## config.mk

```make
export PLATFORM = asap7
export DESIGN_NAME = panel_cmd_tx
export DESIGN_NICKNAME = d
export VERILOG_FILES = /design/src/rtl/panel_cmd_pkg.sv /design/src/rtl/uart_tx.sv /design/src/rtl/panel_cmd_tx.sv
export SDC_FILE = /design/constraint.sdc
export NUM_CORES = 1
export LEC_CHECK = 0
export CORE_MARGIN = 1.2
export CORE_UTILIZATION = 30
export CORNER = BC
export DETAILED_ROUTE_END_ITERATION = 16
export DONT_BUFFER_PORTS = 1
export PLACE_DENSITY = 0.5
export SETUP_SLACK_MARGIN = 2.0
export SLEW_MARGIN = 20
export SYNTH_ARGS = -nofsm -noshare
export SYNTH_HDL_FRONTEND = slang
export SYNTH_SLANG_ARGS = --single-unit
```

## constraint.sdc

```tcl
# times in ps, capacitances in fF
create_clock -name clk -period 460 [get_ports clk]
set_input_delay 69 -clock clk [delete_from_list [all_inputs] [get_ports clk]]
set_output_delay 69 -clock clk [all_outputs]
set_load 2 [all_outputs]
```

## src/rtl/panel_cmd_pkg.sv

```systemverilog
// Shared definitions for the LED panel command protocol: opcodes, protocol bytes,
// panel geometry and the opcode-to-first-byte encoding.
package panel_cmd_pkg;

  localparam logic [2:0] OP_SET_RGB      = 3'd0;
  localparam logic [2:0] OP_SET_PIXEL    = 3'd1;
  localparam logic [2:0] OP_CLEAR_PIXEL  = 3'd2;
  localparam logic [2:0] OP_CLEAR_SCREEN = 3'd3;
  localparam logic [2:0] OP_RESYNC       = 3'd4;

  localparam logic [7:0] CMD_SET_RGB      = 8'h00;
  localparam logic [7:0] CMD_SET_PIXEL    = 8'h10;
  localparam logic [7:0] CMD_CLEAR_PIXEL  = 8'h20;
  localparam logic [7:0] CMD_CLEAR_SCREEN = 8'h30;
  localparam logic [7:0] CMD_RESYNC       = 8'hF5;

  localparam int PANEL_COLS = 16;
  localparam int PANEL_ROWS = 8;
  localparam int COL_W      = $clog2(PANEL_COLS);
  localparam int ROW_W      = $clog2(PANEL_ROWS);

  typedef enum logic [1:0] {
    ST_IDLE  = 2'd0,
    ST_BYTE0 = 2'd1,
    ST_BYTE1 = 2'd2,
    ST_BYTE2 = 2'd3
  } seq_state_t;

  function automatic logic [7:0] first_byte(input logic [2:0] op, input logic [2:0] rgb);
    case (op)
      OP_SET_RGB:      first_byte = CMD_SET_RGB | {5'b00000, rgb};
      OP_SET_PIXEL:    first_byte = CMD_SET_PIXEL;
      OP_CLEAR_PIXEL:  first_byte = CMD_CLEAR_PIXEL;
      OP_CLEAR_SCREEN: first_byte = CMD_CLEAR_SCREEN;
      OP_RESYNC:       first_byte = CMD_RESYNC;
      default:         first_byte = 8'h00;
    endcase
  endfunction

  function automatic logic is_pixel_op(input logic [2:0] op);
    return (op == OP_SET_PIXEL) || (op == OP_CLEAR_PIXEL);
  endfunction

  function automatic logic is_reserved_op(input logic [2:0] op);
    return op > OP_RESYNC;
  endfunction

endpackage

```

## src/rtl/uart_tx.sv

```systemverilog
// 8N1 UART serialiser. A start strobe is taken while idle or in the last clock of a
// stop bit, so consecutive bytes can be sent with no idle bits between them.
module uart_tx #(
  parameter int CLKS_PER_BIT = 20
) (
  input  logic       clk,
  input  logic       reset,
  input  logic       start,
  input  logic [7:0] data,
  output logic       tx,
  output logic       done,
  output logic       busy
);

  localparam int CW = (CLKS_PER_BIT > 1) ? $clog2(CLKS_PER_BIT) : 1;
  localparam logic [CW-1:0] CNT_LAST = CW'(CLKS_PER_BIT - 1);
  localparam logic [CW-1:0] CNT_PRE  = CW'(CLKS_PER_BIT - 2);
  localparam logic [3:0]    IDX_STOP = 4'd9;

  logic [9:0]    frame_r;
  logic [CW-1:0] cnt_r;
  logic [3:0]    idx_r;
  logic          active_r;
  logic          tx_r;
  logic          done_r;
  logic          bit_end;
  logic          frame_end;
  logic          load;

  // Bit and frame boundary decode, and when a new byte may be loaded.
  always_comb begin
    bit_end   = active_r && (cnt_r == CNT_LAST);
    frame_end = bit_end && (idx_r == IDX_STOP);
    load      = start && (!active_r || frame_end);
  end

  // Frame shifter, bit timer and the done pulse registered one clock early so it
  // lands in the final clock of the stop bit.
  always_ff @(posedge clk) begin
    if (reset) begin
      frame_r  <= 10'h3FF;
      cnt_r    <= '0;
      idx_r    <= 4'd0;
      active_r <= 1'b0;
      tx_r     <= 1'b1;
      done_r   <= 1'b0;
    end else begin
      done_r <= active_r && (idx_r == IDX_STOP) && (cnt_r == CNT_PRE);
      if (load) begin
        frame_r  <= {1'b1, data, 1'b0};
        tx_r     <= 1'b0;
        cnt_r    <= '0;
        idx_r    <= 4'd0;
        active_r <= 1'b1;
      end else if (frame_end) begin
        tx_r     <= 1'b1;
        cnt_r    <= '0;
        idx_r    <= 4'd0;
        active_r <= 1'b0;
      end else if (bit_end) begin
        cnt_r <= '0;
        idx_r <= idx_r + 4'd1;
        tx_r  <= frame_r[idx_r + 4'd1];
      end else if (active_r) begin
        cnt_r <= cnt_r + CW'(1);
      end else begin
        tx_r <= 1'b1;
      end
    end
  end

  assign tx   = tx_r;
  assign done = done_r;
  assign busy = active_r;

endmodule

```

## src/rtl/panel_cmd_tx.sv

```systemverilog
// Host-side LED panel command transmitter: takes one command per handshake, encodes
// it into 1-3 protocol bytes and sends them back-to-back on the UART line.
module panel_cmd_tx
  import panel_cmd_pkg::*;
#(
  parameter int CLKS_PER_BIT = 20
) (
  input  logic       clk,
  input  logic       reset,
  input  logic       cmd_valid,
  output logic       cmd_ready,
  input  logic [2:0] cmd_op,
  input  logic [2:0] cmd_rgb,
  input  logic [3:0] cmd_col,
  input  logic [2:0] cmd_row,
  output logic       uart_tx_out,
  output logic       byte_done_out,
  output logic       busy_out
);

  seq_state_t       state_r;
  logic             ready_r;
  logic             pixel_r;
  logic [COL_W-1:0] col_r;
  logic [ROW_W-1:0] row_r;
  logic             accept;
  logic             tx_start;
  logic [7:0]       tx_data;
  logic             tx_done;
  logic             tx_busy;

  // The first byte goes straight from the command inputs so the start bit begins
  // on the acceptance edge; follow-on bytes are loaded on the previous byte's done.
  always_comb begin
    accept   = (state_r == ST_IDLE) && ready_r && cmd_valid && !tx_busy;
    tx_start = 1'b0;
    tx_data  = 8'h00;
    if (accept) begin
      tx_start = !is_reserved_op(cmd_op);
      tx_data  = first_byte(cmd_op, cmd_rgb);
    end else if (tx_done && (state_r == ST_BYTE0) && pixel_r) begin
      tx_start = 1'b1;
      tx_data  = {4'h0, col_r};
    end else if (tx_done && (state_r == ST_BYTE1)) begin
      tx_start = 1'b1;
      tx_data  = {5'h00, row_r};
    end else begin
      tx_start = 1'b0;
      tx_data  = 8'h00;
    end
  end

  // Command sequencer; cmd_ready is raised on the last byte's done edge.
  always_ff @(posedge clk) begin
    if (reset) begin
      state_r <= ST_IDLE;
      ready_r <= 1'b1;
      pixel_r <= 1'b0;
      col_r   <= '0;
      row_r   <= '0;
    end else begin
      case (state_r)
        ST_IDLE: begin
          if (accept) begin
            ready_r <= 1'b0;
            pixel_r <= is_pixel_op(cmd_op);
            col_r   <= cmd_col;
            row_r   <= cmd_row;
            state_r <= is_reserved_op(cmd_op) ? ST_IDLE : ST_BYTE0;
          end else begin
            ready_r <= 1'b1;
          end
        end
        ST_BYTE0: begin
          if (tx_done) begin
            if (pixel_r) begin
              state_r <= ST_BYTE1;
            end else begin
              state_r <= ST_IDLE;
              ready_r <= 1'b1;
            end
          end
        end
        ST_BYTE1: begin
          if (tx_done) begin
            state_r <= ST_BYTE2;
          end
        end
        ST_BYTE2: begin
          if (tx_done) begin
            state_r <= ST_IDLE;
            ready_r <= 1'b1;
          end
        end
        default: begin
          state_r <= ST_IDLE;
          ready_r <= 1'b1;
        end
      endcase
    end
  end

  uart_tx #(
    .CLKS_PER_BIT(CLKS_PER_BIT)
  ) u_uart_tx (
    .clk   (clk),
    .reset (reset),
    .start (tx_start),
    .data  (tx_data),
    .tx    (uart_tx_out),
    .done  (tx_done),
    .busy  (tx_busy)
  );

  assign cmd_ready     = ready_r;
  assign busy_out      = ~ready_r;
  assign byte_done_out = tx_done;

endmodule

```

==> impl_metrics.yaml, run 1 <==
critical_path:
  rrSetupSlack_ps: 200
  r2r_start: "u_uart_tx.busy"
  worstPathRequired_ps: 490
  worst_setup_path_start_kind: "register"
  arrival_ps: 290
  critPathKind: "register to register"
  critical_path.max_fanout: 17
  startpoint: "u_uart_tx.busy"
  r2r-end: "u_uart_tx.cnt_r[3]"
  end_kind: "register"
  reg2reg_depth: 6
global_routing:
  grt_pass1_vias: 1450
  overflow: 0
  track_usage: 0.0436
  grt_max_degree: 18
  grt_pass1_wl_um: 686
power_and_ir_drop:
  switching_share: 0.243
  p_int_mw: 0.190
  peakVddDrop_v: 0.00226
  p_leak_nw: 15.2
  p_comb_frac: 0.132
  clkPwrFrac: 0.395
  seqPwrFrac: 0.473
  power_density_nw_per_um2: 9720
  p_sw_mw: 0.0609
synthesis:
  yosysUniqueCellTypes: 32
  syn_avg_cell_area_um2: 0.128
  yosysTopAreaCell: "DFFHQNx1"
  synth_area_leaders: "DFFHQNx1, OA211x2, AO21x1, INVx1, NAND2x1"
  yosysTopAreaCellShare: 0.382
  synthFlopType: "DFFHQNx1"
  synth_xor_area_frac: 0.0407
  syn-num-nets: 201
  synth_comb_area_leader: "simple AND/OR/NAND/NOR gates"
  netlist_instances: 185
  ys_seq_area_frac: 0.382
  synthSimpleGateAreaFrac: 0.271
  yosysWarnings: 1
  async_reset_ff_frac: 0
  synth-compound-area-share: 0.224
  synth_seq_cells: 31
  netlist_area_um2: 23.6
  synth-adder-area-share: 0
finish:
  areaGrowthSynthToFinish_pct: 9.07
  nFillCells: 373
  final_util: 0.339
  fin_area_um2: 25.8
  n_antenna_cell: 0
  nNetsFinal: 199
  drive_above_1_share: 0.277
die:
  io_pins: 20
  core_um2: 76.0
  num_rows: 32
  fp.dieH_um: 11.3
  fp.dieW_um: 11.3
  initial_utilization: 0.311
  die_area_um2: 127
sta:
  finClkSkew_ps: 3.30
  timing.final.crit_share: 0.565
  setup_violations: 0
  grt_setup_unrepaired: "no"
  fmax_mhz: 3850
  slew-limit-headroom: 0.714
  slew_violations: 0
  worst_pin_slew_ps: 91.5
  timing.hold.ws_ps: 25.4
  final.min_clock_period_ps: 260
  layout_setup_ws_ps: 200
  setup_tns_ps: 0
  finalHoldViolCount: 0
clock_network:
  ctsRootBufferMaster: "BUFx2"
  ctsResizeCount: 0
  numCtsBuffers: 5
  cts_tree: "done"
  h-tree-depth: 2
  ctsHoldBuffers: 0
  clk_path_buf_depth: 2
  clkLatencyLatePin_ps: 38
  cts.sinks: 31
  postCtsSetupBuffers: 0
  clkTransAtPathRegs_ps: 25
place:
  io_buffers: 0
  dpl-instance-area_um2: 24.7
  hpwl_um: 309
  place.gp.congestion: 0.550
  post-place-ws_ps: 198
detailed_routing:
  wl_per_cell_um: 1.73
  avgViaCountPerCell: 6.31
  num_vias: 1566
  wirelength_um: 429
  antenna_left: 0
  drc_errors: 0
  drtIter0Drc: 70
  first_pass_iters: 2
outcome:
  status: "complete, no violations"
worst_hold_path:
  hp-start: "reset"
  min_to: "u_uart_tx.busy"
  holdPathStages: 1
  hold_path.class: "input port to register"
job:
  maxCapViolations: 0
registers in the layout, indices dropped and copies added (netlist names):
register,flops
cmd_ready,1
col_r,4
pixel_r,1
row_r,3
state_r,2
u_uart_tx.busy,1
u_uart_tx.cnt_r,5
u_uart_tx.done,1
u_uart_tx.frame_r,8
u_uart_tx.idx_r,4
u_uart_tx.tx,1
cell type report:
cell class | count | area, µm² | area share
multi-input combinational | 120 | 12.7 | 0.491
sequential | 31 | 9.04 | 0.351
tap | 64 | 1.87 | 0.0724
clock buffer | 8 | 1.11 | 0.0430
inverter | 25 | 1.11 | 0.0430
worst max-delay path, stage by stage (launching register included):
cell and delay, ps:
DFFHQNx1 60, AND4x2 30, NAND2x2 26, AOI21x1 23
OAI21x1 50, AND2x2 32, AND4x1 23
per-layer routing:
metal / GRT usage / wire, µm
M7: 0 / 0
M6: 0 / 0
M5: 0.0153 / 11
M4: 0.0228 / 41
M3: 0.0745 / 183
M2: 0.102 / 193
how the worst max path moves through the flow:
stage               depth (start not counted)                   end
floorplan                                   7  u_uart_tx.frame_r[3]
global placement                            6    u_uart_tx.cnt_r[3]
detailed placement                          6    u_uart_tx.cnt_r[3]
CTS                                         6    u_uart_tx.cnt_r[3]
global route                                6    u_uart_tx.cnt_r[3]
finish                                      6    u_uart_tx.cnt_r[3]
Yosys cell counts (all sizes together), types with 4 or more instances:
| master | count |
|---|---|
| AOI21 | 4 |
| OR3 | 10 |
| AO221 | 5 |
| DFFHQN | 31 |
| AND3 | 9 |
| BUF | 9 |
| OR4 | 7 |
| XNOR2 | 5 |
| OA21 | 5 |
| NOR2 | 7 |
| NAND2 | 13 |
| OA211 | 13 |
| AO21 | 15 |
| INV | 25 |
| OR2 | 6 |
| AND2 | 5 |
| OAI21 | 4 |
power groups by stage:
stage	combinational (mW)	clock [mW]	sequential (mW)
2_1_floorplan	0.0345	0	0.121
3_3_place_gp	0.0331	0	0.123
3_5_place_dp	0.0331	0	0.123
4_1_cts	0.0332	0.0996	0.119
5_1_grt	0.0352	0.103	0.119
6_report	0.0330	0.0990	0.119
cells by family (layout without fill, tap and decap cells):
family,count (synthesis),after routing
buffers and inverters,34,33
AOI/OAI and AO/OA,48,48
xor gates and xnor gates,6,6
DFF,31,31
and+or+nand+nor,66,66
cells in the final DEF, fill, tap and decap left out, types with 2 or more instances in the layout:
cell	synthesis	layout
NAND3x1	2	2
NAND2x1	12	12
AOI21x1	4	4
AO32x1	2	2
AND4x1	2	2
AO21x1	14	14
NOR3x1	2	2
OR3x1	10	10
AO221x1	2	2
AND3x1	9	9
BUFx2	5	6
XNOR2x2	5	5
AND2x2	5	5
OA211x2	13	13
OA21x2	5	5
NOR2x1	6	6
DFFHQNx1	31	31
AO221x2	3	3
INVx1	24	24
OR4x1	7	7
OR2x2	6	6
OAI21x1	4	4
per-stage QoR:
stage	std cells	power, mW
4_1_cts	248	0.251
3_5_place_dp	240	0.156
2_1_floorplan	185	0.156
3_3_place_gp	240	0.156
5_1_grt	248	0.257
6_report	248	0.251
Power figures use the tool's default switching activity.
==> run 2, diff against run 1 <==
--- a/config.mk
+++ b/config.mk
@@ -5,6 +5,7 @@
 export SDC_FILE = /design/constraint.sdc
 export NUM_CORES = 1
 export LEC_CHECK = 0
+export ABC_AREA = 1
 export CORE_MARGIN = 1.2
 export CORE_UTILIZATION = 30
 export CORNER = BC
==> constraint.sdc (replaced) <==
# times in ps, capacitances in fF
create_clock -name clk -period 254 [get_ports clk]
set_input_delay 38.1 -clock clk [delete_from_list [all_inputs] [get_ports clk]]
set_output_delay 38.1 -clock clk [all_outputs]
set_load 2 [all_outputs]
==> run 2 against run 1 <==
  * Maximum frequency rose by 19%
  * Critical path depth rose by 2
  * Die area is 8.1% higher
  * Synthesized area grew 10%
  * Global-route usage decreased by 0.26 points
  * Worst hold slack worse by 23 ps
  * Core utilization grew 1.6 points
  * Clock-buffer cell count is the same
==> impl_metrics.yaml, run 2 <==
clock_network:
  clk_path_buf_depth: 2
  cts_tree: "done"
  ctsRootBufferMaster: "BUFx2"
  cts.sinks: 31
  postCtsSetupBuffers: 0
  clkLatencyLatePin_ps: 38
  h-tree-depth: 2
  clkTransAtPathRegs_ps: 24
  numCtsBuffers: 5
global_routing:
  grt_pass1_wl_um: 703
  track_usage: 0.0410
  grt_max_degree: 11
  overflow: 0
  grt_pass1_vias: 1537
place:
  io_buffers: 0
  hpwl_um: 358
  post-place-ws_ps: 34.3
  place.gp.congestion: 0.538
finish:
  top_regs: "u_uart_tx.frame_r: 8 flops, u_uart_tx.cnt_r: 5 flops"
  final_common_cell: "INVx1"
  final_cell_mix: "INVx1, DFFHQNx1, NAND2x1, NOR2x1, OA21x2"
  drive_above_1_share: 0.253
  nNetsFinal: 236
  n_antenna_cell: 0
  nFillCells: 430
  areaGrowthSynthToFinish_pct: 11.8
  largest-register: "u_uart_tx.frame_r"
  largest_reg_flops: 8
die:
  fp.dieH_um: 11.7
  initial_utilization: 0.317
  num_rows: 33
  die_area_um2: 137
  io_pins: 20
  fp.dieW_um: 11.7
  core_um2: 82.3
sta:
  layout_setup_ws_ps: 35.5
  fmax_mhz: 4580
  finClkSkew_ps: 3.72
  slew-limit-headroom: 0.807
  finalHoldViolCount: 0
  setup_violations: 0
  final.min_clock_period_ps: 219
  timing.final.crit_share: 0.860
  timing.hold.ws_ps: 2.40
  setup_tns_ps: 0
  grt_setup_unrepaired: "no"
  slew_violations: 0
  worst_pin_slew_ps: 61.6
synthesis:
  yosysTopAreaCell: "DFFHQNx1"
  yosysTopAreaCellShare: 0.347
  ys_seq_area_frac: 0.347
  synth.most_common_cell: "INVx1"
  async_reset_ff_frac: 0
  synth_seq_cells: 31
  synthTopCellsByCount: "INVx1, DFFHQNx1, NAND2x1, NOR2x1, OA21x2"
  netlist_instances: 212
  synthFlopType: "DFFHQNx1"
  netlist_area_um2: 26.1
  yosysUniqueCellTypes: 32
  yosysWarnings: 1
  syn-num-nets: 228
  synth_area_leaders: "DFFHQNx1, NAND2x1, NOR2x1, OA21x2, INVx1"
  syn_avg_cell_area_um2: 0.123
detailed_routing:
  wl_m3_um: 183
  num_vias: 1616
  first_pass_iters: 2
  drc_errors: 0
  drtIter0Drc: 24
  antenna_left: 0
  avgViaCountPerCell: 5.63
  wirelength_um: 440
  wl_m2_um: 210
  wl_per_cell_um: 1.53
  route.m4.wl_um: 24
worst_hold_path:
  hold_path.class: "input port to register"
  min_to: "u_uart_tx.frame_r[1]"
  holdPathStages: 2
  hp-start: "reset"
critical_path:
  crit_chain: "INVx4, NAND2x2, NOR2x2, NAND2x2, OAI21x1, AOI21x1, OAI21x1, NOR2x1"
  critPathKind: "register to register"
  slowest_delay_ps: 55
  worstPathRequired_ps: 283
  worst_setup_path_start_kind: "register"
  reg2reg_depth: 8
  r2r_start: "u_uart_tx.busy"
  r2r-end: "u_uart_tx.idx_r[1]"
  end_kind: "register"
  cp_slowest_cell: "DFFHQNx1"
  arrival_ps: 248
  critical_path.max_fanout: 10
  rrSetupSlack_ps: 35
job:
  maxCapViolations: 0
outcome:
  status: "complete, no violations"
power_and_ir_drop:
  p_leak_nw: 17.6
  peakVddDrop_v: 0.00408
  power_density_nw_per_um2: 16700
  finalPower_mw: 0.488
## run 2: changes by cell type in the layout (fill, tap and decap cells not counted), moves of 7 or more
cell	previous run	this run
NOR2x1	6	26
NAND2x1	12	26
OA21x2	5	19
OA211x2	13	1
INVx1	24	34
AO21x1	14	5
OR3x1	10	1
OAI21x1	4	11
## run 2: critical path: cells and delay by family, from the launching register on
kind,cells,cell delay (ps)
simple gates,4,61
flops,1,55
compound gates,3,79
buf+inv,1,12
## run 2: cell type report
cell class                      instances  area, µm²  area share
Timing Repair Buffer                    6      0.510      0.0175
Inverter                               37       1.71      0.0585
Clock buffer                            8       1.11      0.0380
Multi-Input combinational cell        139       14.9       0.510
Sequential cell                        31       9.04       0.310
Tap cell                               66       1.92      0.0660
## run 2: how the worst max path moves through the flow
stage,start,end,slack (ps),cells after the start
2_1_floorplan,u_uart_tx.busy,u_uart_tx.idx_r[1],49,8
3_3_place_gp,u_uart_tx.busy,u_uart_tx.idx_r[3],39,8
3_5_place_dp,u_uart_tx.busy,u_uart_tx.idx_r[3],34,8
4_1_cts,u_uart_tx.busy,u_uart_tx.idx_r[3],34,8
5_1_grt,u_uart_tx.busy,u_uart_tx.idx_r[3],25,8
6_report,u_uart_tx.busy,u_uart_tx.idx_r[1],35,8
## run 2: per-layer routing
layer / up-vias / global-route usage
M7: - / 0
M6: 0 / 0
M5: 2 / 0.0199
M4: 21 / 0.0170
M3: 44 / 0.0686
M2: 857 / 0.0970
M1: 692 / -
## run 2: timing repair
| item | in CTS | in global routing |
|---|---|---|
| gates resized for setup | 0 | 0 |
| hold endpoints to repair | 4 | 0 |
| hold buffers | 1 | 0 |
## run 2: logic make-up (layout without fill, tap and decap cells)
family | after synthesis | count (layout) | share of synthesized area
and+or+nand+nor | 82 | 82 | 0.309
AOI/OAI and AO/OA | 50 | 50 | 0.219
buffers and inverters | 42 | 51 | 0.0827
DFF | 31 | 31 | 0.347
xor gates and xnor gates | 7 | 7 | 0.0430
## run 2: per-stage QoR
step                cell area, µm²  utilization  std cells
detailed placement            28.0        0.340        278
finish                        29.2        0.355        287
global route                  29.2        0.355        287
CTS                           29.2        0.355        287
global placement              28.0        0.340        278
floorplan                     26.1            -        212
## run 2: power by group
part / leakage [nW] / internal, mW / switching [mW]
combinational: 11.9 / 0.0353 / 0.0524
clock: 0.946 / 0.110 / 0.0692
sequential: 4.75 / 0.209 / 0.0116
total: 17.6 / 0.354 / 0.133
==> run 3, diff against run 2 <==
--- a/config.mk
+++ b/config.mk
@@ -7,11 +7,11 @@
 export LEC_CHECK = 0
 export ABC_AREA = 1
 export CORE_MARGIN = 1.2
-export CORE_UTILIZATION = 30
+export CORE_UTILIZATION = 60
 export CORNER = BC
 export DETAILED_ROUTE_END_ITERATION = 16
 export DONT_BUFFER_PORTS = 1
-export PLACE_DENSITY = 0.5
+export PLACE_DENSITY = 0.82
 export SETUP_SLACK_MARGIN = 2.0
 export SLEW_MARGIN = 20
 export SYNTH_ARGS = -nofsm -noshare
==> run 3 against run 2 <==
  * Clock-buffer cell count did not move
  * Non-clock buffer count fell by 2
  * Global-route usage increased by 3.0 points
  * Worst hold slack got worse by 0.64 ps
==> impl_metrics.yaml, run 3 (synthesized netlist as in run 2, its figures left out) <==
critical_path:
  crit_chain: "INVx4, NAND2x2, NOR2x2, NAND2x2, OAI21x1, AOI21x1, OAI21x1, NOR2x1"
  worst_setup_path_start_kind: "register"
  reg2reg_depth: 8
  end_kind: "register"
  critPathKind: "register to register"
  r2r-end: "u_uart_tx.idx_r[2]"
  rrSetupSlack_ps: 35
  critical_path.max_fanout: 10
  worstPathRequired_ps: 283
  critPathBufInv: 1
  slowest_delay_ps: 54
  r2r_start: "u_uart_tx.busy"
  arrival_ps: 248
  cp_slowest_cell: "DFFHQNx1"
  crit_family: "compound AO/OA/AOI/OAI gates"
sta:
  final.min_clock_period_ps: 219
  setup_tns_ps: 0
  grt_setup_unrepaired: "no"
  finalHoldViolCount: 0
  slew-limit-headroom: 0.683
  fmax_mhz: 4570
  worst_pin_slew_ps: 101
  setup_violations: 0
  slew_violations: 0
  finClkSkew_ps: 4.07
  timing.final.crit_share: 0.861
finish:
  final_cell_mix: "INVx1, DFFHQNx1, NAND2x1, NOR2x1, OA21x2"
  n_antenna_cell: 0
  final_common_cell: "INVx1"
  areaGrowthSynthToFinish_pct: 10.3
  largest-register: "u_uart_tx.frame_r"
  drive_above_1_share: 0.247
  largest_reg_flops: 8
  nNetsFinal: 234
  top_regs: "u_uart_tx.frame_r: 8 flops, u_uart_tx.cnt_r: 5 flops"
  nFillCells: 216
die:
  num_rows: 23
  io_pins: 20
  fp.dieW_um: 8.99
  fp.dieH_um: 8.99
  core_um2: 40.6
  die_area_um2: 80.9
  initial_utilization: 0.643
global_routing:
  overflow: 0
  grt_util_m3: 0.138
  track_usage: 0.0708
  grt_max_degree: 17
  gr-usage-m2: 0.150
  grtUsagem4: 0.0292
  grt.busiest_layer: "M2"
  grt_pass1_vias: 1669
  grt_pass1_wl_um: 726
clock_network:
  ctsRootBufferMaster: "BUFx2"
  cts.sinks: 31
  clk_path_buf_depth: 2
  postCtsSetupBuffers: 0
  clkTransAtPathRegs_ps: 25
  clkLatencyLatePin_ps: 38
  numCtsBuffers: 5
  cts_tree: "done"
  h-tree-depth: 2
detailed_routing:
  wirelength_um: 419
  drc_errors: 0
  wl_per_cell_um: 1.58
  antenna_left: 0
  drtIter0Drc: 18
  num_vias: 1672
  first_pass_iters: 4
  avgViaCountPerCell: 6.31
power_and_ir_drop:
  seqPwrFrac: 0.411
  switching_share: 0.254
  clkPwrFrac: 0.426
  p_leak_nw: 17.9
  p_comb_frac: 0.162
  power_density_nw_per_um2: 18600
  p_int_mw: 0.400
  finalPower_mw: 0.536
  peakVddDrop_v: 0.00604
  p_sw_mw: 0.136
worst_hold_path:
  hold_path.class: "input port to register"
  hp-start: "reset"
  min_to: "u_uart_tx.frame_r[1]"
  holdPathStages: 2
place:
  place.gp.congestion: 0.516
  io_buffers: 0
  hpwl_um: 329
job:
  maxCapViolations: 0
outcome:
  status: "complete, no violations"
[run 3: cell count changes in the layout (fill, tap and decap cells not counted), sizes merged]
cell / change
BUF: -2
[run 3: layer usage]
metal	wire length (µm)	vias to the layer above
M1	-	688
M7	0	-
M4	34	18
M5	21	0
M3	205	69
M6	0	0
M2	158	897
[run 3: timing repair]
action | CTS | global route
resized for setup | 0 | 0
endpoints found under the setup margin | 0 | 0
endpoints found under the hold margin | 4 | 0
hold buffers | 1 | 0
[run 3: worst max path at each step]
stage / start / endpoint / cells after the start
after global placement: u_uart_tx.busy / u_uart_tx.idx_r[2] / 8
after floorplan: u_uart_tx.busy / u_uart_tx.idx_r[1] / 8
after global routing: u_uart_tx.busy / u_uart_tx.idx_r[1] / 8
after CTS: u_uart_tx.busy / u_uart_tx.idx_r[2] / 8
after detailed placement: u_uart_tx.busy / u_uart_tx.idx_r[2] / 8
final: u_uart_tx.busy / u_uart_tx.idx_r[2] / 8
[run 3: cell type report]
class | instances | area (µm²) | share of cell area
Multi-Input combinational cell | 139 | 14.9 | 0.517
Sequential cell | 31 | 9.04 | 0.314
Inverter | 37 | 1.71 | 0.0593
Clock buffer | 8 | 1.47 | 0.0512
Tap cell | 46 | 1.34 | 0.0466
Timing Repair Buffer | 4 | 0.335 | 0.0117
[run 3: power by group through the flow]
stage	Clock, mW	Combinational, mW	Sequential, mW
after floorplan	0	0.0797	0.227
after CTS	0.230	0.0872	0.221
after global routing	0.236	0.0920	0.222
final	0.229	0.0871	0.221
after global placement	0	0.0843	0.228
after detailed placement	0	0.0859	0.228
[run 3: per-stage QoR]
stage / util / hold slack [ps] / instances / area [µm²] / setup WS, ps
3_3_place_gp: 0.671 / 34.3 / 256 / 27.2 / 41.4
5_1_grt: 0.709 / 0.396 / 265 / 28.8 / 25.9
3_5_place_dp: 0.671 / 34.3 / 256 / 27.2 / 35.4
4_1_cts: 0.709 / 1.41 / 265 / 28.8 / 35.7
6_report: 0.709 / 1.75 / 265 / 28.8 / 35.3
2_1_floorplan: - / 35.2 / 212 / 26.1 / 48.5
